The PDK used here is ASAP7 with modified .lib files: the timing, capacitance and power values were changed, while the .lef, .gds and wire RC files are unchanged. All results below are for the modified .lib, and differ from what the original PDK gives.

<file path="src/rtl/mem_pkg.sv">
// Shared SRAM memory-path definitions: access sizes, IO addresses, arbiter encodings.
package mem_pkg;

  localparam logic [1:0] SZ_BYTE = 2'd0;
  localparam logic [1:0] SZ_HALF = 2'd1;
  localparam logic [1:0] SZ_WORD = 2'd2;

  localparam logic [31:0] IO_PORT_ADDR = 32'hffff_ff00;
  localparam logic [31:0] IO_UART_ADDR = 32'hffff_ff01;

  typedef enum logic [2:0] {
    ST_IDLE  = 3'd0,
    ST_ISSUE = 3'd1,
    ST_WAIT  = 3'd2,
    ST_ACK   = 3'd3,
    ST_COOL  = 3'd4
  } arb_state_t;

  typedef enum logic [1:0] {
    GNT_NONE = 2'd0,
    GNT_I    = 2'd1,
    GNT_D    = 2'd2
  } gnt_t;

  // Command presented to the controller, held for the whole transaction.
  typedef struct packed {
    logic        rw;
    logic [31:0] addr;
    logic [1:0]  size;
    logic [31:0] wdata;
  } mc_cmd_t;

endpackage

</file>
<file path="src/rtl/mem_arbiter.sv">
// Fetch/data arbiter in front of the SRAM controller; data has priority with starvation guard.
// Ack one cycle after mc_valid, next mc_req three cycles after mc_valid; requests wait while busy.
module mem_arbiter
  import mem_pkg::*;
#(
  parameter int STARVE_LIMIT = 4,
  parameter int TIMEOUT      = 255
) (
  input  logic        clk,
  input  logic        reset,
  input  logic        i_req,
  input  logic [31:0] i_addr,
  output logic        i_ack,
  output logic [31:0] i_rdata,
  input  logic        d_req,
  input  logic        d_rw,
  input  logic [31:0] d_addr,
  input  logic [1:0]  d_size,
  input  logic [31:0] d_wdata,
  output logic        d_ack,
  output logic [31:0] d_rdata,
  output logic        err,
  output logic        mc_req,
  output logic        mc_rw,
  output logic [31:0] mc_addr,
  output logic [1:0]  mc_size,
  output logic [31:0] mc_wdata,
  input  logic [31:0] mc_rdata,
  input  logic        mc_valid
);

  localparam int SW = $clog2(STARVE_LIMIT + 1);
  localparam int TW = $clog2(TIMEOUT + 1);
  localparam logic [SW-1:0] STARVE_MAX = SW'(STARVE_LIMIT);
  localparam logic [TW-1:0] TMO_MAX    = TW'(TIMEOUT);

  arb_state_t    state, state_nxt;
  gnt_t          gnt, gnt_nxt;
  mc_cmd_t       cmd, cmd_nxt;
  logic [SW-1:0] starve_cnt, starve_nxt;
  logic [TW-1:0] tmo_cnt, tmo_nxt, tmo_inc;
  logic          mc_req_nxt, i_ack_nxt, d_ack_nxt, err_nxt;
  logic [31:0]   i_rdata_nxt, d_rdata_nxt;
  logic          arb_en, pick_i, pick_d;

  assign mc_rw    = cmd.rw;
  assign mc_addr  = cmd.addr;
  assign mc_size  = cmd.size;
  assign mc_wdata = cmd.wdata;

  assign pick_i  = i_req && (!d_req || (starve_cnt == STARVE_MAX));
  assign pick_d  = d_req && !pick_i;
  assign tmo_inc = tmo_cnt + 1'b1;
  // COOL arbitrates too, so a pending request reaches the controller exactly
  // three cycles after mc_valid (ACK and COOL cover the controller's recovery).
  assign arb_en  = (state == ST_IDLE) || (state == ST_COOL);

  always_comb begin
    state_nxt   = state;
    gnt_nxt     = gnt;
    cmd_nxt     = cmd;
    starve_nxt  = starve_cnt;
    tmo_nxt     = tmo_cnt;
    mc_req_nxt  = 1'b0;
    i_ack_nxt   = 1'b0;
    d_ack_nxt   = 1'b0;
    err_nxt     = 1'b0;
    i_rdata_nxt = i_rdata;
    d_rdata_nxt = d_rdata;

    case (state)
      ST_ISSUE: state_nxt = ST_WAIT;
      ST_WAIT: begin
        if (mc_valid) begin
          if (gnt == GNT_I) begin
            i_rdata_nxt = mc_rdata;
            i_ack_nxt   = 1'b1;
          end else begin
            d_rdata_nxt = mc_rdata;
            d_ack_nxt   = 1'b1;
          end
          state_nxt = ST_ACK;
        end else if (tmo_inc == TMO_MAX) begin
          if (gnt == GNT_I) begin
            i_rdata_nxt = '0;
            i_ack_nxt   = 1'b1;
          end else begin
            d_rdata_nxt = '0;
            d_ack_nxt   = 1'b1;
          end
          err_nxt   = 1'b1;
          state_nxt = ST_ACK;
        end else begin
          tmo_nxt = tmo_inc;
        end
      end
      ST_ACK: state_nxt = ST_COOL;
      ST_COOL: begin
        tmo_nxt   = '0;
        gnt_nxt   = GNT_NONE;
        state_nxt = ST_IDLE;
      end
      default: state_nxt = ST_IDLE;
    endcase

    if (arb_en && pick_i) begin
      cmd_nxt    = '{rw: 1'b0, addr: i_addr, size: SZ_WORD, wdata: 32'h0};
      gnt_nxt    = GNT_I;
      starve_nxt = '0;
      tmo_nxt    = '0;
      mc_req_nxt = 1'b1;
      state_nxt  = ST_ISSUE;
    end else if (arb_en && pick_d) begin
      cmd_nxt    = '{rw: d_rw, addr: d_addr, size: d_size, wdata: d_wdata};
      gnt_nxt    = GNT_D;
      tmo_nxt    = '0;
      mc_req_nxt = 1'b1;
      state_nxt  = ST_ISSUE;
      if (!i_req)
        starve_nxt = '0;
      else if (starve_cnt != STARVE_MAX)
        starve_nxt = starve_cnt + 1'b1;
    end
  end

  always_ff @(posedge clk) begin
    if (!reset) begin
      state      <= ST_IDLE;
      gnt        <= GNT_NONE;
      cmd        <= '0;
      starve_cnt <= '0;
      tmo_cnt    <= '0;
      mc_req     <= 1'b0;
      i_ack      <= 1'b0;
      d_ack      <= 1'b0;
      err        <= 1'b0;
      i_rdata    <= '0;
      d_rdata    <= '0;
    end else begin
      state      <= state_nxt;
      gnt        <= gnt_nxt;
      cmd        <= cmd_nxt;
      starve_cnt <= starve_nxt;
      tmo_cnt    <= tmo_nxt;
      mc_req     <= mc_req_nxt;
      i_ack      <= i_ack_nxt;
      d_ack      <= d_ack_nxt;
      err        <= err_nxt;
      i_rdata    <= i_rdata_nxt;
      d_rdata    <= d_rdata_nxt;
    end
  end

endmodule

</file>
<file path="config.mk">
export PLATFORM = asap7
export DESIGN_NAME = mem_arbiter
export DESIGN_NICKNAME = d
export VERILOG_FILES = /design/src/rtl/mem_pkg.sv /design/src/rtl/mem_arbiter.sv
export SDC_FILE = /design/constraint.sdc
export NUM_CORES = 1
export LEC_CHECK = 0
export ABC_AREA = 1
export BUFFER_PORTS_ARGS = -buffer_cell BUFx2_ASAP7_75t_R
export CORE_UTILIZATION = 45
export CORNER = WC
export CTS_CLUSTER_DIAMETER = 50
export DETAILED_ROUTE_END_ITERATION = 6
export PLACE_DENSITY = 0.77
export SLEW_MARGIN = 40
export SYNTH_ARGS = -nofsm -noshare
export SYNTH_HDL_FRONTEND = slang
export SYNTH_SLANG_ARGS = --single-unit
export WC_NLDM_LIB_FILES = /design/modified/asap7sc7p5t_AO_RVT_SS_nldm_211120.lib /design/modified/asap7sc7p5t_INVBUF_RVT_SS_nldm_220122.lib /design/modified/asap7sc7p5t_OA_RVT_SS_nldm_211120.lib /design/modified/asap7sc7p5t_SIMPLE_RVT_SS_nldm_211120.lib /design/modified/asap7sc7p5t_SEQ_RVT_SS_nldm_220123.lib
</file>
<file path="constraint.sdc">
# times in ps, capacitances in fF
create_clock -name clk -period 305 [get_ports clk]
set_input_delay 15.25 -clock clk [delete_from_list [all_inputs] [get_ports clk]]
set_output_delay 15.25 -clock clk [all_outputs]
set_load 1 [all_outputs]
</file>
<file path="asap7_excerpts/config.mk">
# From asap7/config.mk (excerpt)
# A value set with ?= is a default, which the design's own settings replace.
export DONT_USE_CELLS          = *x1p*_ASAP7* *xp*_ASAP7*
export DONT_USE_CELLS          += SDF* ICG*
export PLACE_DENSITY ?= 0.60
export MIN_ROUTING_LAYER       ?= M2
export MIN_CLK_ROUTING_LAYER   ?= M4
export MAX_ROUTING_LAYER       ?= M7
</file>
<file path="asap7_excerpts/tech.lef">
# From asap7/lef/asap7_tech_1x_201209.lef (excerpt)
LAYER M2
  TYPE ROUTING ;
  DIRECTION HORIZONTAL ;
  WIDTH 0.018 ;
  PITCH 0.045 0.036 ;
END M2
LAYER M3
  TYPE ROUTING ;
  DIRECTION VERTICAL ;
  PITCH 0.036 ;
  WIDTH 0.018 ;
END M3
LAYER M4
  TYPE ROUTING ;
  DIRECTION HORIZONTAL ;
  PITCH 0.048 ;
  WIDTH 0.024 ;
END M4
LAYER M5
  TYPE ROUTING ;
  DIRECTION VERTICAL ;
  PITCH 0.048 ;
  WIDTH 0.024 ;
END M5
LAYER M6
  TYPE ROUTING ;
  DIRECTION HORIZONTAL ;
  PITCH 0.064 ;
  WIDTH 0.032 ;
END M6
LAYER M7
  TYPE ROUTING ;
  DIRECTION VERTICAL ;
  PITCH 0.064 ;
  WIDTH 0.032 ;
  TYPE ROUTING ;
  DIRECTION VERTICAL ;
END M7
# From asap7/lef/asap7sc7p5t_28_R_1x_220121a.lef (excerpt)
SITE asap7sc7p5t
  CLASS CORE ;
  SIZE 0.054 BY 0.270 ;
END asap7sc7p5t
</file>
<file path="asap7_excerpts/setRC.tcl">
# From asap7/setRC.tcl (excerpt)
# Resistance in kohm and capacitance in fF, per um of wire. Final timing uses extracted values instead.
set_layer_rc -layer M2 -resistance 4.62311E-02 -capacitance 1.84542E-01
set_layer_rc -layer M3 -resistance 3.63251E-02 -capacitance 1.53955E-01
set_layer_rc -layer M4 -resistance 2.03083E-02 -capacitance 1.89434E-01
set_layer_rc -layer M5 -resistance 1.93005E-02 -capacitance 1.71593E-01
set_layer_rc -layer M6 -resistance 1.18619E-02 -capacitance 1.76146E-01
set_layer_rc -layer M7 -resistance 1.25311E-02 -capacitance 1.47030E-01
set_wire_rc -signal -resistance 3.23151E-02 -capacitance 1.73323E-01
set_wire_rc -clock -resistance 5.13971E-02 -capacitance 1.44549E-01
</file>
<file path="asap7_excerpts/modified/cells.lib">
/* Modified .lib (not the original ASAP7 values) */
/* Excerpt of the modified library that the flow read. Cells: for some kinds of gate, the type with
   the most total area after synthesis of run 1. Some cells of the worst setup path after layout of
   run 1 are included. Some of that path's arcs have their delay table, with only the index points
   near the path's slews and loads. Further tables are examples, with their first few index points
   only. Units and nominal conditions, the same in each file, are given once. Other cells,
   attributes and tables are omitted. */
/* /design/modified/asap7sc7p5t_AO_RVT_SS_nldm_211120.lib (modified) */
library (asap7sc7p5t_AO_RVT_SS_nldm_211120) {
  delay_model : table_lookup;
  capacitive_load_unit (1,ff);
  leakage_power_unit : "1pW";
  time_unit : "1ps";
  voltage_unit : "1V";
  nom_voltage : 0.63;
  lu_table_template (delay_template_7x7_x1) {
    variable_1 : input_net_transition;
    variable_2 : total_output_net_capacitance;
  }
  cell (AOI21x1_ASAP7_75t_R) {
    area : 0.11664;
    leakage_power () {
      value : 1989.65;
    }
    pin (Y) {
      direction : output;
      function : "(!A1 * !B) + (!A2 * !B)";
      timing () {
        related_pin : "A1";
        timing_sense : negative_unate;
        timing_type : combinational;
        cell_rise (delay_template_7x7_x1) {
          index_1 ("5, 10");
          index_2 ("0.36, 0.72");
          values ( \
            "11.0809, 13.3425", \
            "12.1747, 14.4527" \
          );
        }
      }
    }
    pin (A1) {
      direction : input;
      capacitance : 0.751498;
    }
    pin (A2) {
      direction : input;
      capacitance : 0.646307;
    }
    pin (B) {
      direction : input;
      capacitance : 0.778435;
    }
  }
}
/* /design/modified/asap7sc7p5t_INVBUF_RVT_SS_nldm_220122.lib (modified) */
library (asap7sc7p5t_INVBUF_RVT_SS_nldm_211120) {
  lu_table_template (delay_template_7x7_x1) {
    variable_1 : input_net_transition;
    variable_2 : total_output_net_capacitance;
  }
  power_lut_template (power_template_7x7_x1) {
    variable_1 : input_transition_time;
    variable_2 : total_output_net_capacitance;
  }
  cell (BUFx2_ASAP7_75t_R) {
    area : 0.0729;
    leakage_power () {
      value : 1433.28;
    }
    pin (Y) {
      direction : output;
      function : "A";
    }
    pin (A) {
      direction : input;
      capacitance : 0.5065;
    }
  }
  cell (BUFx6f_ASAP7_75t_R) {
    area : 0.1458;
    pin (Y) {
      direction : output;
      function : "A";
      timing () {
        related_pin : "A";
        timing_sense : positive_unate;
        timing_type : combinational;
        cell_rise (delay_template_7x7_x1) {
          index_1 ("20, 40, 80, 160");
          index_2 ("11.52, 23.04, 46.08");
          values ( \
            "39.796, 53.6424, 80.8833", \
            "47.0566, 60.8932, 88.1068", \
            "57.4927, 71.3834, 98.6535", \
            "72.3344, 86.2691, 113.483" \
          );
        }
      }
    }
    pin (A) {
      direction : input;
      capacitance : 1.11924;
    }
  }
  cell (INVx1_ASAP7_75t_R) {
    area : 0.04374;
    leakage_power () {
      value : 728.373;
    }
    pin (Y) {
      direction : output;
      function : "!A";
      timing () {
        related_pin : "A";
        timing_sense : negative_unate;
        timing_type : combinational;
        cell_rise (delay_template_7x7_x1) {
          index_1 ("5, 10, 20");
          index_2 ("0.72, 1.44, 2.88");
          values ( \
            "9.43923, 13.8921, 22.6848", \
            "11.1202, 15.6038, 24.4065", \
            "14.4495, 19.0274, 27.8498" \
          );
        }
      }
      internal_power () {
        related_pin : "A";
        rise_power (power_template_7x7_x1) {
          index_1 ("5, 10, 20");
          index_2 ("0.72, 1.44");
          values ( \
            "0.0594446, 0.0603623", \
            "0.0577453, 0.0590533", \
            "0.0557982, 0.0567025" \
          );
        }
      }
    }
    pin (A) {
      direction : input;
      capacitance : 0.44565;
    }
  }
}
/* /design/modified/asap7sc7p5t_OA_RVT_SS_nldm_211120.lib (modified) */
library (asap7sc7p5t_OA_RVT_SS_nldm_211120) {
  lu_table_template (delay_template_7x7_x1) {
    variable_1 : input_net_transition;
    variable_2 : total_output_net_capacitance;
  }
  cell (OA21x2_ASAP7_75t_R) {
    area : 0.10206;
    leakage_power () {
      value : 3194.47;
    }
    pin (Y) {
      direction : output;
      function : "(A1 * B) + (A2 * B)";
    }
    pin (A1) {
      direction : input;
      capacitance : 0.502745;
    }
    pin (A2) {
      direction : input;
      capacitance : 0.532066;
    }
    pin (B) {
      direction : input;
      capacitance : 0.520976;
    }
  }
  cell (OAI21x1_ASAP7_75t_R) {
    area : 0.11664;
    pin (Y) {
      direction : output;
      function : "(!A1 * !A2) + (!B)";
      timing () {
        related_pin : "A1";
        timing_sense : negative_unate;
        timing_type : combinational;
        cell_fall (delay_template_7x7_x1) {
          index_1 ("10, 20, 40");
          index_2 ("0.72, 1.44, 2.88, 5.76");
          values ( \
            "8.31823, 10.5822, 15.0045, 23.7039", \
            "9.94614, 12.3651, 16.8066, 25.5485", \
            "12.378, 15.2417, 20.2945, 29.2262" \
          );
        }
      }
    }
    pin (A1) {
      direction : input;
      capacitance : 1.00768;
    }
    pin (A2) {
      direction : input;
      capacitance : 0.85688;
    }
    pin (B) {
      direction : input;
      capacitance : 1.14421;
    }
  }
}
/* /design/modified/asap7sc7p5t_SIMPLE_RVT_SS_nldm_211120.lib (modified) */
library (asap7sc7p5t_SIMPLE_RVT_SS_nldm_211120) {
  lu_table_template (delay_template_7x7_x1) {
    variable_1 : input_net_transition;
    variable_2 : total_output_net_capacitance;
  }
  power_lut_template (power_template_7x7_x1) {
    variable_1 : input_transition_time;
    variable_2 : total_output_net_capacitance;
  }
  cell (AND3x1_ASAP7_75t_R) {
    area : 0.08748;
    leakage_power () {
      value : 2261.7;
    }
    pin (Y) {
      direction : output;
      function : "(A * B * C)";
      timing () {
        related_pin : "A";
        timing_sense : positive_unate;
        timing_type : combinational;
        cell_rise (delay_template_7x7_x1) {
          index_1 ("5, 10");
          index_2 ("0.72, 1.44, 2.88");
          values ( \
            "32.0394, 37.8678, 47.9793", \
            "33.2488, 39.0428, 49.1832" \
          );
        }
      }
    }
    pin (A) {
      direction : input;
      capacitance : 0.510261;
    }
    pin (B) {
      direction : input;
      capacitance : 0.475354;
    }
    pin (C) {
      direction : input;
      capacitance : 0.474619;
    }
  }
  cell (NAND2x1_ASAP7_75t_R) {
    area : 0.08748;
    leakage_power () {
      value : 785.323;
    }
    pin (Y) {
      direction : output;
      function : "(!A) + (!B)";
      internal_power () {
        related_pin : "B";
        rise_power (power_template_7x7_x1) {
          index_1 ("5, 10, 20");
          index_2 ("0.72, 1.44");
          values ( \
            "0.150189, 0.154887", \
            "0.144021, 0.149903", \
            "0.139231, 0.142404" \
          );
        }
      }
    }
    pin (A) {
      direction : input;
      capacitance : 0.739919;
    }
    pin (B) {
      direction : input;
      capacitance : 0.739555;
    }
  }
  cell (NAND3x2_ASAP7_75t_R) {
    area : 0.2916;
    pin (Y) {
      direction : output;
      function : "(!A) + (!B) + (!C)";
      timing () {
        related_pin : "C";
        timing_sense : negative_unate;
        timing_type : combinational;
        cell_rise (delay_template_7x7_x1) {
          index_1 ("10, 20");
          index_2 ("1.44, 2.88, 5.76");
          values ( \
            "13.2589, 16.1989, 21.8787", \
            "15.3193, 18.3024, 23.926" \
          );
        }
      }
    }
    pin (A) {
      direction : input;
      capacitance : 1.97379;
    }
    pin (B) {
      direction : input;
      capacitance : 1.92742;
    }
    pin (C) {
      direction : input;
      capacitance : 1.76502;
    }
  }
  cell (NOR2x1_ASAP7_75t_R) {
    area : 0.08748;
    leakage_power () {
      value : 1000.87;
    }
    pin (Y) {
      direction : output;
      function : "(!A * !B)";
    }
    pin (A) {
      direction : input;
      capacitance : 0.968411;
    }
    pin (B) {
      direction : input;
      capacitance : 0.984324;
    }
  }
  cell (NOR2x2_ASAP7_75t_R) {
    area : 0.1458;
    pin (Y) {
      direction : output;
      function : "(!A * !B)";
      timing () {
        related_pin : "A";
        timing_sense : negative_unate;
        timing_type : combinational;
        cell_fall (delay_template_7x7_x1) {
          index_1 ("20, 40, 80, 160");
          index_2 ("2.88, 5.76");
          values ( \
            "12.6157, 16.9009", \
            "16.9302, 21.5193", \
            "23.2145, 29.4378", \
            "32.1423, 40.9751" \
          );
        }
      }
    }
    pin (A) {
      direction : input;
      capacitance : 1.86443;
    }
    pin (B) {
      direction : input;
      capacitance : 1.98504;
    }
  }
  cell (OR4x1_ASAP7_75t_R) {
    area : 0.10206;
    leakage_power () {
      value : 1146.57;
    }
    pin (Y) {
      direction : output;
      function : "(A) + (B) + (C) + (D)";
      timing () {
        related_pin : "A";
        timing_sense : positive_unate;
        timing_type : combinational;
        cell_rise (delay_template_7x7_x1) {
          index_1 ("5, 10, 20");
          index_2 ("0.72, 1.44, 2.88");
          values ( \
            "17.9799, 22.5313, 31.2508", \
            "19.7277, 24.28, 33.047", \
            "23.0255, 27.5872, 36.2529" \
          );
        }
      }
    }
    pin (A) {
      direction : input;
      capacitance : 0.548448;
    }
    pin (B) {
      direction : input;
      capacitance : 0.504781;
    }
    pin (C) {
      direction : input;
      capacitance : 0.500794;
    }
    pin (D) {
      direction : input;
      capacitance : 0.519697;
    }
  }
  cell (XOR2x2_ASAP7_75t_R) {
    area : 0.16038;
    leakage_power () {
      value : 4772.72;
    }
    pin (Y) {
      direction : output;
      function : "(A * !B) + (!A * B)";
      timing () {
        related_pin : "A";
        timing_sense : positive_unate;
        timing_type : combinational;
        when : "!B";
        cell_rise (delay_template_7x7_x1) {
          index_1 ("5, 10");
          index_2 ("1.44, 2.88, 5.76");
          values ( \
            "33.0445, 39.1523, 49.6759", \
            "34.5016, 40.5963, 51.1125" \
          );
        }
      }
    }
    pin (A) {
      direction : input;
      capacitance : 0.635441;
    }
    pin (B) {
      direction : input;
      capacitance : 0.675867;
    }
  }
}
/* /design/modified/asap7sc7p5t_SEQ_RVT_SS_nldm_220123.lib (modified) */
library (asap7sc7p5t_SEQ_RVT_SS_nldm_220123) {
  lu_table_template (delay_template_7x7) {
    variable_1 : input_net_transition;
    variable_2 : total_output_net_capacitance;
  }
  power_lut_template (passive_power_template_7x1) {
    variable_1 : input_transition_time;
  }
  cell (DFFHQNx1_ASAP7_75t_R) {
    area : 0.2916;
    leakage_power () {
      value : 4376.05;
    }
    pin (QN) {
      direction : output;
      function : "IQN";
      timing () {
        related_pin : "CLK";
        timing_sense : non_unate;
        timing_type : rising_edge;
        cell_rise (delay_template_7x7) {
          index_1 ("10, 20, 40");
          index_2 ("1.44, 2.88, 5.76, 11.52");
          values ( \
            "62.6692, 72.6836, 89.5696, 119.971", \
            "65.6094, 75.6201, 92.5128, 122.908", \
            "71.048, 81.0584, 97.948, 128.347" \
          );
        }
      }
    }
    pin (CLK) {
      direction : input;
      capacitance : 0.495768;
      internal_power () {
        when : "(!D * !QN)";
        fall_power (passive_power_template_7x1) {
          index_1 ("5, 10, 20");
          values ( \
            "0.279807, 0.278503, 0.275963" \
          );
        }
      }
    }
    pin (D) {
      direction : input;
      capacitance : 0.582446;
    }
    ff (IQN,IQNN) {
      clocked_on : "CLK";
      next_state : "!D";
    }
  }
}
</file>
(results with the modified .lib)
**Yosys cells after proc, flatten, opt, wreduce, memory -nomap -nowiden**

Index checks and enable logic that the tools add are counted.

- Bits in registers: 151
- Logic and storage cells: 89

- Reductions and logical operators: 22
- Bitwise logic cells: 3
- Equality and inequality tests: 13
- Multiplexer cells: 32
- Add/subtract/negate cells: 2

Operator list:

| kind | count |
|---|---|
| $mux W32 | 8 |
| $mux W66 | 2 |
| $mux W8 | 2 |
| $pmux W8 S2 | 1 |
| $mux W1 | 12 |
| $mux W3 | 4 |
| $pmux W3 S3 | 1 |
| $reduce_and A3 Y1 | 3 |
| $add A8 B1 Y8 const B | 1 |
| $eq A8 B8 Y1 const B | 1 |
| $reduce_bool A2 Y1 | 4 |
| $eq A3 B2 Y1 const B | 2 |
| $eq A3 B3 Y1 const B | 2 |
| $ne A3 B3 Y1 const B | 2 |
| $reduce_or A3 Y1 | 2 |
| $ne A5 B5 Y1 const B | 1 |
| $logic_and A1 B1 Y1 | 4 |
| $mux W2 | 2 |
| $ne A2 B2 Y1 const B | 2 |
| $reduce_and A2 Y1 | 2 |
| $add A3 B1 Y3 const B | 1 |
| $eq A3 B1 Y1 const B | 1 |
| $logic_not A3 Y1 | 1 |
| $not A1 Y1 | 3 |
| 6 further kinds | 8 |

**Depth between registers and ports, before layout**

Gate-level depths: netlist of run 1.

- Depth after elaboration: 8
- Depth in mapped cells: 11
- Gate-level depth less buffers: 10

**Least setup slack after synthesis of run 1**

No wires, ideal clock.

- Kind: reg2reg
- Start: register tmo_cnt[2]
- End: register i_rdata[4]
- Cell stages (with the launch flop): 12
- Path buffers: 2
- Arrival time: 289.9 ps
- Library setup time: 23.9 ps
- Slack: -8.8 ps
- Cell sequence: DFFHQNx1 INVx3 NAND2x2 INVx3 NAND2x2 NAND3x1 OAI21x1 NAND3x2 BUFx12f BUFx12f NAND2x1 AOI21x1

- Word-level cells in the longest chain between the ends: 4

Ends and longest elaborated chain:

| item | line | RTL |
|---|---|---|
| from (decl) | mem_arbiter.sv:41 | `logic [TW-1:0] tmo_cnt, tmo_nxt, tmo_inc;` |
| from (signal assigned) | mem_arbiter.sv:144 | `tmo_cnt <= tmo_nxt;` |
| $add A8 B1 Y8 | mem_arbiter.sv:53 | `assign tmo_inc = tmo_cnt + 1'b1;` |
| $eq A8 B8 Y1 | mem_arbiter.sv:83 | `end else if (tmo_inc == TMO_MAX) begin` |
| $reduce_bool A2 Y1 (no source line) | n/a |  |
| $reduce_and A3 Y1 (no source line) | n/a |  |
| to (signal assigned) | mem_arbiter.sv:149 | `i_rdata <= i_rdata_nxt;` |
| to (decl) | mem_arbiter.sv:14 | `output logic [31:0] i_rdata,` |

No other way between the ends.
A chain may end at the register's enable or synchronous reset.

**Final worst setup path of run 1**

- Start: register tmo_cnt[3]
- End: register d_rdata[22]

- Word-level cells in the longest chain between the ends: 4

Ends and longest elaborated chain:

| item | line | RTL |
|---|---|---|
| $add A8 B1 Y8 | mem_arbiter.sv:53 |  |
| $eq A8 B8 Y1 | mem_arbiter.sv:83 |  |
| $reduce_bool A2 Y1 (no source line) | n/a |  |
| $reduce_and A3 Y1 (no source line) | n/a |  |
| to (signal assigned) | mem_arbiter.sv:150 | `d_rdata <= d_rdata_nxt;` |
| to (decl) | mem_arbiter.sv:21 | `output logic [31:0] d_rdata,` |

No other way between the ends.

**The excerpt's cells in the synthesized netlist of run 1**

Cells by type:

| cell | count | area of all instances (um^2) |
|---|---|---|
| DFFHQNx1 | 151 | 44.032 |
| NAND2x1 | 136 | 11.897 |
| INVx1 | 229 | 10.016 |
| OA21x2 | 92 | 9.390 |
| NOR2x1 | 67 | 5.861 |
| OAI21x1 | 44 | 5.132 |
| AOI21x1 | 42 | 4.899 |
| OR4x1 | 34 | 3.470 |
| BUFx2 | 37 | 2.697 |
| AND3x1 | 10 | 0.875 |
| NAND3x2 | 2 | 0.583 |
| XOR2x2 | 2 | 0.321 |
| NOR2x2 | 2 | 0.292 |
| types not in the excerpt (19) | 92 | 11.460 |
| total | 940 | 110.925 |

**Slew, load and delay along the final worst setup path of run 1**

Loads are pin plus wire capacitance. Wire resistance can move a delay away from a plain table lookup.

- Kind: reg2reg
- Clock arrival at the launching flip-flop: 137.0 ps

Arcs:

| cell | timing arc | edges | wire delay to the input (ps) | input slew (ps) | load (fF) | arc delay (ps) |
|---|---|---|---|---|---|---|
| DFFHQNx1 | CLK to QN | rise to rise | 0.0 | 28.5 | 4.85 | 89.1 |
| NOR2x2 | A to Y | rise to fall | 0.9 | 71.1 | 5.02 | 26.0 |
| NAND3x2 | B to Y | fall to rise | 0.6 | 27.8 | 4.13 | 20.5 |
| NAND2x2 | B to Y | rise to fall | 0.6 | 29.3 | 1.74 | 9.7 |
| NAND3x2 | C to Y | fall to rise | 0.1 | 11.3 | 1.61 | 13.9 |
| OAI21x1 | A1 to Y | rise to fall | 0.1 | 19.4 | 4.42 | 21.2 |
| NAND3x2 | B to Y | fall to rise | 0.3 | 35.5 | 10.55 | 34.2 |
| BUFx6f | A to Y | rise to rise | 1.7 | 60.4 | 11.68 | 51.8 |
| OAI21x1 | A1 to Y | rise to fall | 2.2 | 39.7 | 1.06 | 13.6 |
| NOR2x1 | B to Y | fall to rise | 0.1 | 33.0 | 0.66 | 11.2 |

- Arrival time: 434.9 ps
- Data required time: 425.9 ps
- Slack: -9.0 ps

(results with the modified .lib)
==> results of run 1 <==
[worst register-to-register path, delay by kind of cell (launching register included)]
family          cells  stage delay [ps]
simple gates        6              118
flops               1               89
buf+inv             1               54
compound gates      2               37
[area by class of cell]
| cell class | count | share of cell area, % |
|---|---|---|
| clock buffers | 17 | 1.90 |
| clock inverters | 15 | 2.77 |
| inverters | 240 | 6.13 |
| multi-input cells | 494 | 29.0 |
| flip-flops and latches | 151 | 24.9 |
| well taps | 114 | 1.88 |
| repair buffers | 784 | 33.5 |
[how the worst max path moves through the flow]
stage          startpoint          end  slack [ps]  cells past startpoint
3_5_place_dp   tmo_cnt[2]  d_rdata[22]         0.4                     11
4_1_cts        tmo_cnt[3]   d_rdata[8]          -5                      9
6_report       tmo_cnt[3]  d_rdata[22]          -9                      9
2_1_floorplan  tmo_cnt[2]   i_rdata[4]          -5                     11
3_3_place_gp   tmo_cnt[2]   tmo_cnt[2]           5                     11
5_1_grt        tmo_cnt[3]  i_rdata[17]         -22                      9
[logic make-up (layout without fill, tap and decap cells)]
logic type      Yosys count  count (layout)
simple gates            275             275
xor+xnor                  2               2
flops                   151             151
compound gates          217             217
buf+inv                 295            1056
[what timing repair did]
item                       in CTS  in global routing
gates cloned                    0                  0
gates resized for setup         8                 17
hold endpoints to repair      151                 67
pin swaps                       4                  2
hold buffers                  273                182
setup buffers                   2                  0
setup endpoints to repair      44                 87
[routing by layer]
metal | vias up | wire length (um)
M1 | 4373 | -
M2 | 5831 | 1050
M3 | 868 | 1890
M4 | 247 | 353
M5 | 0 | 276
M6 | 0 | 0
M7 | - | 0
[flip-flops by register name, summed over array words and instances, names as in the netlist, 2 cells and up]
name	flops
tmo_cnt	8
starve_cnt	3
i_rdata	32
mc_size	2
d_rdata	32
mc_wdata	32
gnt	2
mc_addr	32
state	3
[cells in the mapped netlist]
| master | number | area share [%] |
|---|---|---|
| AND4x1 | 3 | 0.28 |
| AOI22x1 | 15 | 2.0 |
| XOR2x2 | 2 | 0.29 |
| OAI21x1 | 44 | 4.6 |
| BUFx5 | 2 | 0.21 |
| AOI21x1 | 42 | 4.4 |
| AO21x1 | 12 | 0.95 |
| BUFx4 | 1 | 0.092 |
| AND2x2 | 1 | 0.079 |
| NAND3x1 | 10 | 1.4 |
| OR3x1 | 2 | 0.16 |
| NAND3x2 | 2 | 0.53 |
| AO22x1 | 8 | 0.95 |
| AOI211x1 | 2 | 0.32 |
| INVx2 | 9 | 0.47 |
| INVx3 | 2 | 0.13 |
| NOR2x1 | 67 | 5.3 |
| NOR2x2 | 2 | 0.26 |
| OA211x2 | 2 | 0.21 |
| OR2x2 | 3 | 0.24 |
| INVx1 | 229 | 9.0 |
| BUFx3 | 8 | 0.63 |
| NOR3x1 | 2 | 0.29 |
| NAND2x1 | 136 | 11 |
| NAND2x2 | 3 | 0.39 |
| BUFx4f | 1 | 0.11 |
| BUFx12f | 6 | 1.4 |
| OR4x1 | 34 | 3.1 |
| BUFx2 | 37 | 2.4 |
| DFFHQNx1 | 151 | 40 |
| OA21x2 | 92 | 8.5 |
| AND3x1 | 10 | 0.79 |
[power breakdown]
part	internal (uW)	switching [uW]	leakage, uW	total [uW]
combinational	131	139	1.63	271
sequential	310	10.9	0.548	322
clock	183	241	0.102	424
[stage by stage]
step | hold WS (ps) | area, um2 | total power, uW | worst slack, ps | cells
2_1_floorplan | 25.2 | 111 | 456 | -5.12 | 940
3_3_place_gp | 52.1 | 134 | 518 | 4.65 | 1326
3_5_place_dp | 52.2 | 134 | 520 | 0.372 | 1326
4_1_cts | -83.0 | 163 | 976 | -5.01 | 1633
5_1_grt | 0.420 | 177 | 1040 | -21.8 | 1815
6_report | 3.40 | 177 | 1020 | -8.99 | 1815
==> impl_metrics.toml, run 1 <==
[detailed_routing]
drt-initial-drc-count = 137
wl_um = 3580
drc = 0
vias = 11319
post_drt_wl_per_cell_um = 1.97
drtAntennaViolNets = 0
first_pass_iters = 4
via_per_inst = 6.24

[placed_design]
place.gp.congestion = 0.565
place.port_buffers = 270
hpwl_um = 1930

[critical_path]
path_cells = "NOR2x2, NAND3x2, NAND2x2, NAND3x2, OAI21x1, NAND3x2, BUFx6f, OAI21x1, NOR2x1"
regToRegSetupSlack_ps = -9
cp_slowest_cell = "DFFHQNx1"
startpoint_type = "flop"
timing.rr.end = "d_rdata[22]"
end_kind = "flop"
critPathKind = "reg -> reg"
cp.arrival_ps = 435
path_max_fanout = 12
r2r_cells = 9
cp.required_ps = 426
crit_family = "simple AND/OR/NAND/NOR gates"
r2r-start = "tmo_cnt[3]"
crit_path_frequent_cell = "NAND3x2"
max_stage_delay_ps = 89
critPathBufInv = 1

[finish]
multi_input_area_um2 = 51.3
final_util_pct = 73.5
num_antenna_cells = 0
layout.area.seq_um2 = 44.0
final_common_cell = "BUFx2"
drive_gt1_share_pct = 55.7
nNetsFinal = 1824
syn2layout_area_growth_pct = 59.6
fillCellCount = 919
final_cell_mix = "751 x BUFx2, 222 x INVx1, 151 x DFFHQNx1"

[grt]
use_m4_pct = 3.77
grt_busiest_layer = "M3"
grt-ovfl-total = 0
m2_usage_pct = 22.4
grt_pass1_vias = 9955
grt_util_m3_pct = 24.6
gr-usage-all-layers_pct = 11.5
grt_start_max_net_pins = 37
grt_pass1_wl_um = 4720

[sta]
finalClockSkew_ps = 9.68
setup_violations = 63
max_freq_mhz = 3180
worst_pin_slew_ps = 179
post-route-period-util_pct = 103
rsz0062_at_grt = "yes"
finalMaxSlewViolations = 0
fin_crit_ps = 314
max_slew_margin_pct = 44.0
hold_viol = 0
setup_tns_ps = -263
setup_slack_ps = -8.99

[synthesis]
synth_nets = 1076
ys_seq_area_share_pct = 39.7
synth_compound_area_share_pct = 21.9
synth_comb_area_leader = "simple AND/OR/NAND/NOR gates"
synthDistinctLibCells = 32
synth_area_um2 = 111
synthCells = 940
synth-xor-area-share_pct = 0.289
synth_adder_area_share_pct = 0
avgSynthCellArea_um2 = 0.118
yosys_warnings = 1
synthSimpleGateAreaFrac_pct = 23.6
synth.ff_latch_count = 151

[min_path]
min_to = "i_rdata[25]"
hold_path_depth = 8
min_path_type = "in -> reg"
hp-start = "mc_rdata[25]"

[clock_network]
cts_root_buffer = "BUFx4"
clk_pin_slew_worst_paths_ps = 32
clk_latency_ps = 139
clockBufferDepth = 2
cts_tree = "done"
cts_htree_levels = 4
cts_num_sinks = 151
numCtsBuffers = 17

[die]
io_pins = 271
core_area_um2 = 241
die_area_um2 = 313
num_rows = 57
die_h_um = 17.7
initial_core_util_pct = 46.0
die_w_um = 17.7

[power_and_ir_drop]
power_density_nw_per_um2 = 5740
cellLeakagePower_uw = 2.28
vdd_drop_max_mv = 3.72

[run]
maxCapViolCount = 0

[run_status]
violations = "negative setup slack"
status = "complete, but fails checks"
No activity file was read; power rests on OpenSTA's default activity.
==> inputs of run 2 (changes only) <==
--- a/config.mk
+++ b/config.mk
@@ -7,11 +7,13 @@
 export LEC_CHECK = 0
 export ABC_AREA = 1
 export BUFFER_PORTS_ARGS = -buffer_cell BUFx2_ASAP7_75t_R
-export CORE_UTILIZATION = 45
+export CELL_PAD_IN_SITES_DETAIL_PLACEMENT = 0
+export CELL_PAD_IN_SITES_GLOBAL_PLACEMENT = 1
+export CORE_UTILIZATION = 36
 export CORNER = WC
 export CTS_CLUSTER_DIAMETER = 50
 export DETAILED_ROUTE_END_ITERATION = 6
-export PLACE_DENSITY = 0.77
+export PLACE_DENSITY = 0.81
 export SLEW_MARGIN = 40
 export SYNTH_ARGS = -nofsm -noshare
 export SYNTH_HDL_FRONTEND = slang
(results with the modified .lib)
==> impl_metrics.toml, run 2 (synthesized netlist as in run 1, its figures left out) <==
[sta]
post-route-period-util_pct = 101
setup_violations = 8
max_slew_margin_pct = 58.0
hold_viol = 0
max_freq_mhz = 3250
finalMaxSlewViolations = 0
worst_pin_slew_ps = 134
fin_crit_ps = 308
finalClockSkew_ps = 9.92
setup_slack_ps = -2.62
rsz0062_at_grt = "yes"

[finish]
syn2layout_area_growth_pct = 59.5
layout.area.seq_um2 = 44.0
fin_area_um2 = 177
num_antenna_cells = 0
final_cell_mix = "801 x BUFx2, 217 x INVx1, 151 x DFFHQNx1"
multi_input_area_um2 = 51.2
final_common_cell = "BUFx2"
nNetsFinal = 1867
fillCellCount = 1425
drive_gt1_share_pct = 57.0

[detailed_routing]
wl_m3_um = 1700
drt-initial-drc-count = 117
drc = 0
via_per_inst = 5.94
vias = 11108
route.m4.wl_um = 288
drtAntennaViolNets = 0
wl_um = 3420
m2_length_um = 1170
post_drt_wl_per_cell_um = 1.83
first_pass_iters = 4

[clock_network]
numCtsBuffers = 17
clockBufferDepth = 2
cts_root_buffer = "BUFx4"
clk_pin_slew_worst_paths_ps = 26
cts_htree_levels = 4
cts_tree = "done"
clk_latency_ps = 141
cts_num_sinks = 151

[grt]
gr-usage-all-layers_pct = 8.95
grt_pass1_wl_um = 4460
grt_pass1_vias = 9472
grt-ovfl-total = 0
grt_start_max_net_pins = 37

[power_and_ir_drop]
vdd_drop_max_mv = 2.92
cellInternalPower_uw = 625
pwr-share-seq_pct = 33.3
combinationalPowerShare_pct = 28.6
p_clk_share_pct = 38.1
cellLeakagePower_uw = 2.29
net-switching-power_uw = 338
p_sw_share_pct = 35.1
power_density_nw_per_um2 = 5460
power_uw = 966

[die]
die_area_um2 = 382
die_h_um = 19.6
initial_core_util_pct = 36.7
die_w_um = 19.6
core_area_um2 = 302
io_pins = 271
num_rows = 64

[critical_path]
regToRegSetupSlack_ps = -3
r2r-start = "tmo_cnt[0]"
cp.arrival_ps = 428
cp.required_ps = 425
path_max_fanout = 13
end_kind = "flop"
critPathKind = "reg -> reg"
crit_start = "tmo_cnt[0]"
startpoint_type = "flop"

[placed_design]
hpwl_um = 1990
placed_area_um2 = 135
place.port_buffers = 270
place.gp.congestion = 0.560

[min_path]
hp-start = "mc_valid"
min_path_type = "in -> reg"

[run]
maxCapViolCount = 0

[run_status]
status = "complete, but fails checks"
violations = "negative setup slack"
## run 2: area by class of cell
cell class / instances / area share [%]
clock buffers: 22 / 2.16
inverters: 240 / 6.15
clock inverters: 9 / 0.503
flip-flops and latches: 151 / 24.9
repair buffers: 827 / 35.2
multi-input cells: 494 / 28.9
well taps: 128 / 2.11
## run 2: power groups by stage
stage	registers [uW]	logic (uW)	clock network [uW]
2_1_floorplan	330	126	0
3_3_place_gp	331	191	0
3_5_place_dp	331	192	0
4_1_cts	321	233	372
5_1_grt	322	289	386
6_report	322	276	368
## run 2: what timing repair did
item | CTS | global route
hold buffers | 274 | 225
pin swaps | 0 | 1
setup endpoints to repair | 5 | 79
gates resized for setup | 1 | 19
setup buffers | 1 | 5
hold endpoints to repair | 149 | 76
## run 2: critical path, stage by stage, from the launching register on
cell,delay (ps)
DFFHQNx1,81
NOR2x2,25
NAND2x2,16
INVx4,11
NAND2x2,11
NAND3x2,8
OAI21x1,29
NAND3x2,22
BUFx6f,47
NAND2x1,12
INVx1,12
NOR2x1,10
## run 2: layer usage
layer	global-route usage [%]	up-vias	share of wire, %
M7	0	-	0.47
M6	0	8	0.058
M5	3.82	8	7.2
M4	2.99	239	8.4
M3	18.2	699	50
M2	18.7	5697	34
M1	-	4457	-
## run 2: path summary, 6_finish.rpt
| path | depth (start not counted) | to |
|---|---|---|
| hold / removal | 5 | err |
| setup / recovery | 11 | d_rdata[12] |
| setup reg to reg | 11 | d_rdata[12] |
| hold reg to reg | 1 | mc_addr[2] |
## run 2: stage by stage
step	setup slack [ps]	util, %	hold WS (ps)	instances	setup TNS, ps
floorplan	-5.12	-	25.2	940	-153
global placement	4.15	44.6	52.0	1335	0
detailed placement	3.89	44.6	52.1	1335	0
CTS	-1.91	52.8	-83.8	1641	-4.40
global route	-15.9	58.5	-1.77	1871	-602
finish	-2.62	58.5	3.73	1871	-11.7
==> inputs of run 3 (changes only) <==
--- a/config.mk
+++ b/config.mk
@@ -13,6 +13,7 @@
 export CORNER = WC
 export CTS_CLUSTER_DIAMETER = 50
 export DETAILED_ROUTE_END_ITERATION = 6
+export MAX_ROUTING_LAYER = M5
 export PLACE_DENSITY = 0.81
 export SLEW_MARGIN = 40
 export SYNTH_ARGS = -nofsm -noshare
(results with the modified .lib)
==> impl_metrics.toml, run 3 (synthesized netlist as in run 1, its figures left out) <==
[clock_network]
cts_root_buffer = "BUFx4"
cts_num_sinks = 151
clockBufferDepth = 2
cts_htree_levels = 4
clk_pin_slew_worst_paths_ps = 29
clk_latency_ps = 138
numCtsBuffers = 17
cts_tree = "done"

[sta]
setup_violations = 20
max_slew_margin_pct = 56.9
post-route-period-util_pct = 102
finalClockSkew_ps = 9.40
rsz0062_at_grt = "yes"
max_freq_mhz = 3220
finalMaxSlewViolations = 0
setup_tns_ps = -31.9
hold_viol = 0
fin_crit_ps = 310
worst_pin_slew_ps = 138
setup_slack_ps = -5.18

[run]
maxCapViolCount = 0

[critical_path]
crit_path_frequent_cell = "NAND3x2"
crit_family = "simple AND/OR/NAND/NOR gates"
critPathBufInv = 1
cp.required_ps = 419
startpoint_type = "flop"
cp.arrival_ps = 424
path_cells = "NOR2x2, NAND3x2, NAND2x2, NAND3x2, OAI21x1, NAND3x2, BUFx6f, NAND2x1, AOI21x1"
cp_slowest_cell = "DFFHQNx1"
path_max_fanout = 7
end_kind = "flop"
critPathKind = "reg -> reg"
max_stage_delay_ps = 86

[die]
die_area_um2 = 382
die_h_um = 19.6
core_area_um2 = 302
io_pins = 271
num_rows = 64
initial_core_util_pct = 36.7
die_w_um = 19.6

[power_and_ir_drop]
power_density_nw_per_um2 = 5590
cellLeakagePower_uw = 2.28
vdd_drop_max_mv = 4.10
power_uw = 984

[grt]
gr-usage-all-layers_pct = 11.9
grt_pass1_wl_um = 4560
grt-ovfl-total = 0
grt_pass1_vias = 9582
grt_start_max_net_pins = 37

[finish]
nNetsFinal = 1830
num_antenna_cells = 0
final_common_cell = "BUFx2"
syn2layout_area_growth_pct = 58.6
final_cell_mix = "758 x BUFx2, 208 x INVx1, 151 x DFFHQNx1"
drive_gt1_share_pct = 56.5
fillCellCount = 1410

[placed_design]
place_ws_ps = -9.01
place.gp.congestion = 0.610
place.port_buffers = 270
hpwl_um = 2000

[run_status]
violations = "negative setup slack"
status = "complete, but fails checks"

[detailed_routing]
vias = 10843
drt-initial-drc-count = 90
drc = 0
first_pass_iters = 4
via_per_inst = 5.91
wl_um = 3300
post_drt_wl_per_cell_um = 1.80
drtAntennaViolNets = 0

[min_path]
min_path_type = "in -> reg"
## run 3: worst paths after layout
check / start / to / slack (ps) / depth (start not counted)
max: tmo_cnt[3] / d_rdata[31] / -5 / 9
min: mc_rdata[22] / d_rdata[22] / 8 / 8
max reg2reg: tmo_cnt[3] / d_rdata[31] / -5 / 9
min reg2reg: mc_addr[15] / mc_addr[15] / 57 / 1
## run 3: area by class of cell
cell class	instances	area (um2)	area share [%]
Multi-Input combinational cell	494	51.1	29.0
Inverter	240	11.0	6.26
Tap cell	128	3.73	2.12
Sequential cell	151	44.0	25.0
Clock buffer	20	3.72	2.11
Timing Repair Buffer	790	59.9	34.0
Clock inverter	12	2.45	1.39
## run 3: timing repair
item | CTS | global route
hold endpoints to repair | 149 | 67
setup buffers | 0 | 2
pin swaps | 0 | 5
endpoints found under the setup margin | 64 | 78
hold buffers | 277 | 186
resized for setup | 2 | 27
## run 3: metal layers
metal / track usage (%) / routed length [um]
M7: - / 0
M6: - / 0
M5: 3.83 / 225
M4: 2.83 / 241
M3: 18.6 / 1680
M2: 19.1 / 1160
## run 3: power by group
group / internal (uW) / total [uW] / switching (uW)
sequential: 311 / 321 / 10.3
clock: 183 / 392 / 210
combinational: 133 / 271 / 136
total: 627 / 984 / 356
## run 3: worst reg2reg max path, stage by stage (launching register included)
cell and delay (ps):
DFFHQNx1 86, NOR2x2 24, NAND3x2 20, NAND2x2 11, NAND3x2 15, OAI21x1 22
NAND3x2 35, BUFx6f 46, NAND2x1 12, AOI21x1 15
## run 3: stage by stage
stage          cells  util, %  hold WS [ps]  instance area (um2)
2_1_floorplan    940        -          25.2                  111
3_3_place_gp    1338     44.7          52.0                  135
3_5_place_dp    1338     44.7          52.1                  135
4_1_cts         1647     53.4         -83.4                  161
5_1_grt         1835     58.2         0.357                  176
6_report        1835     58.2          8.38                  176
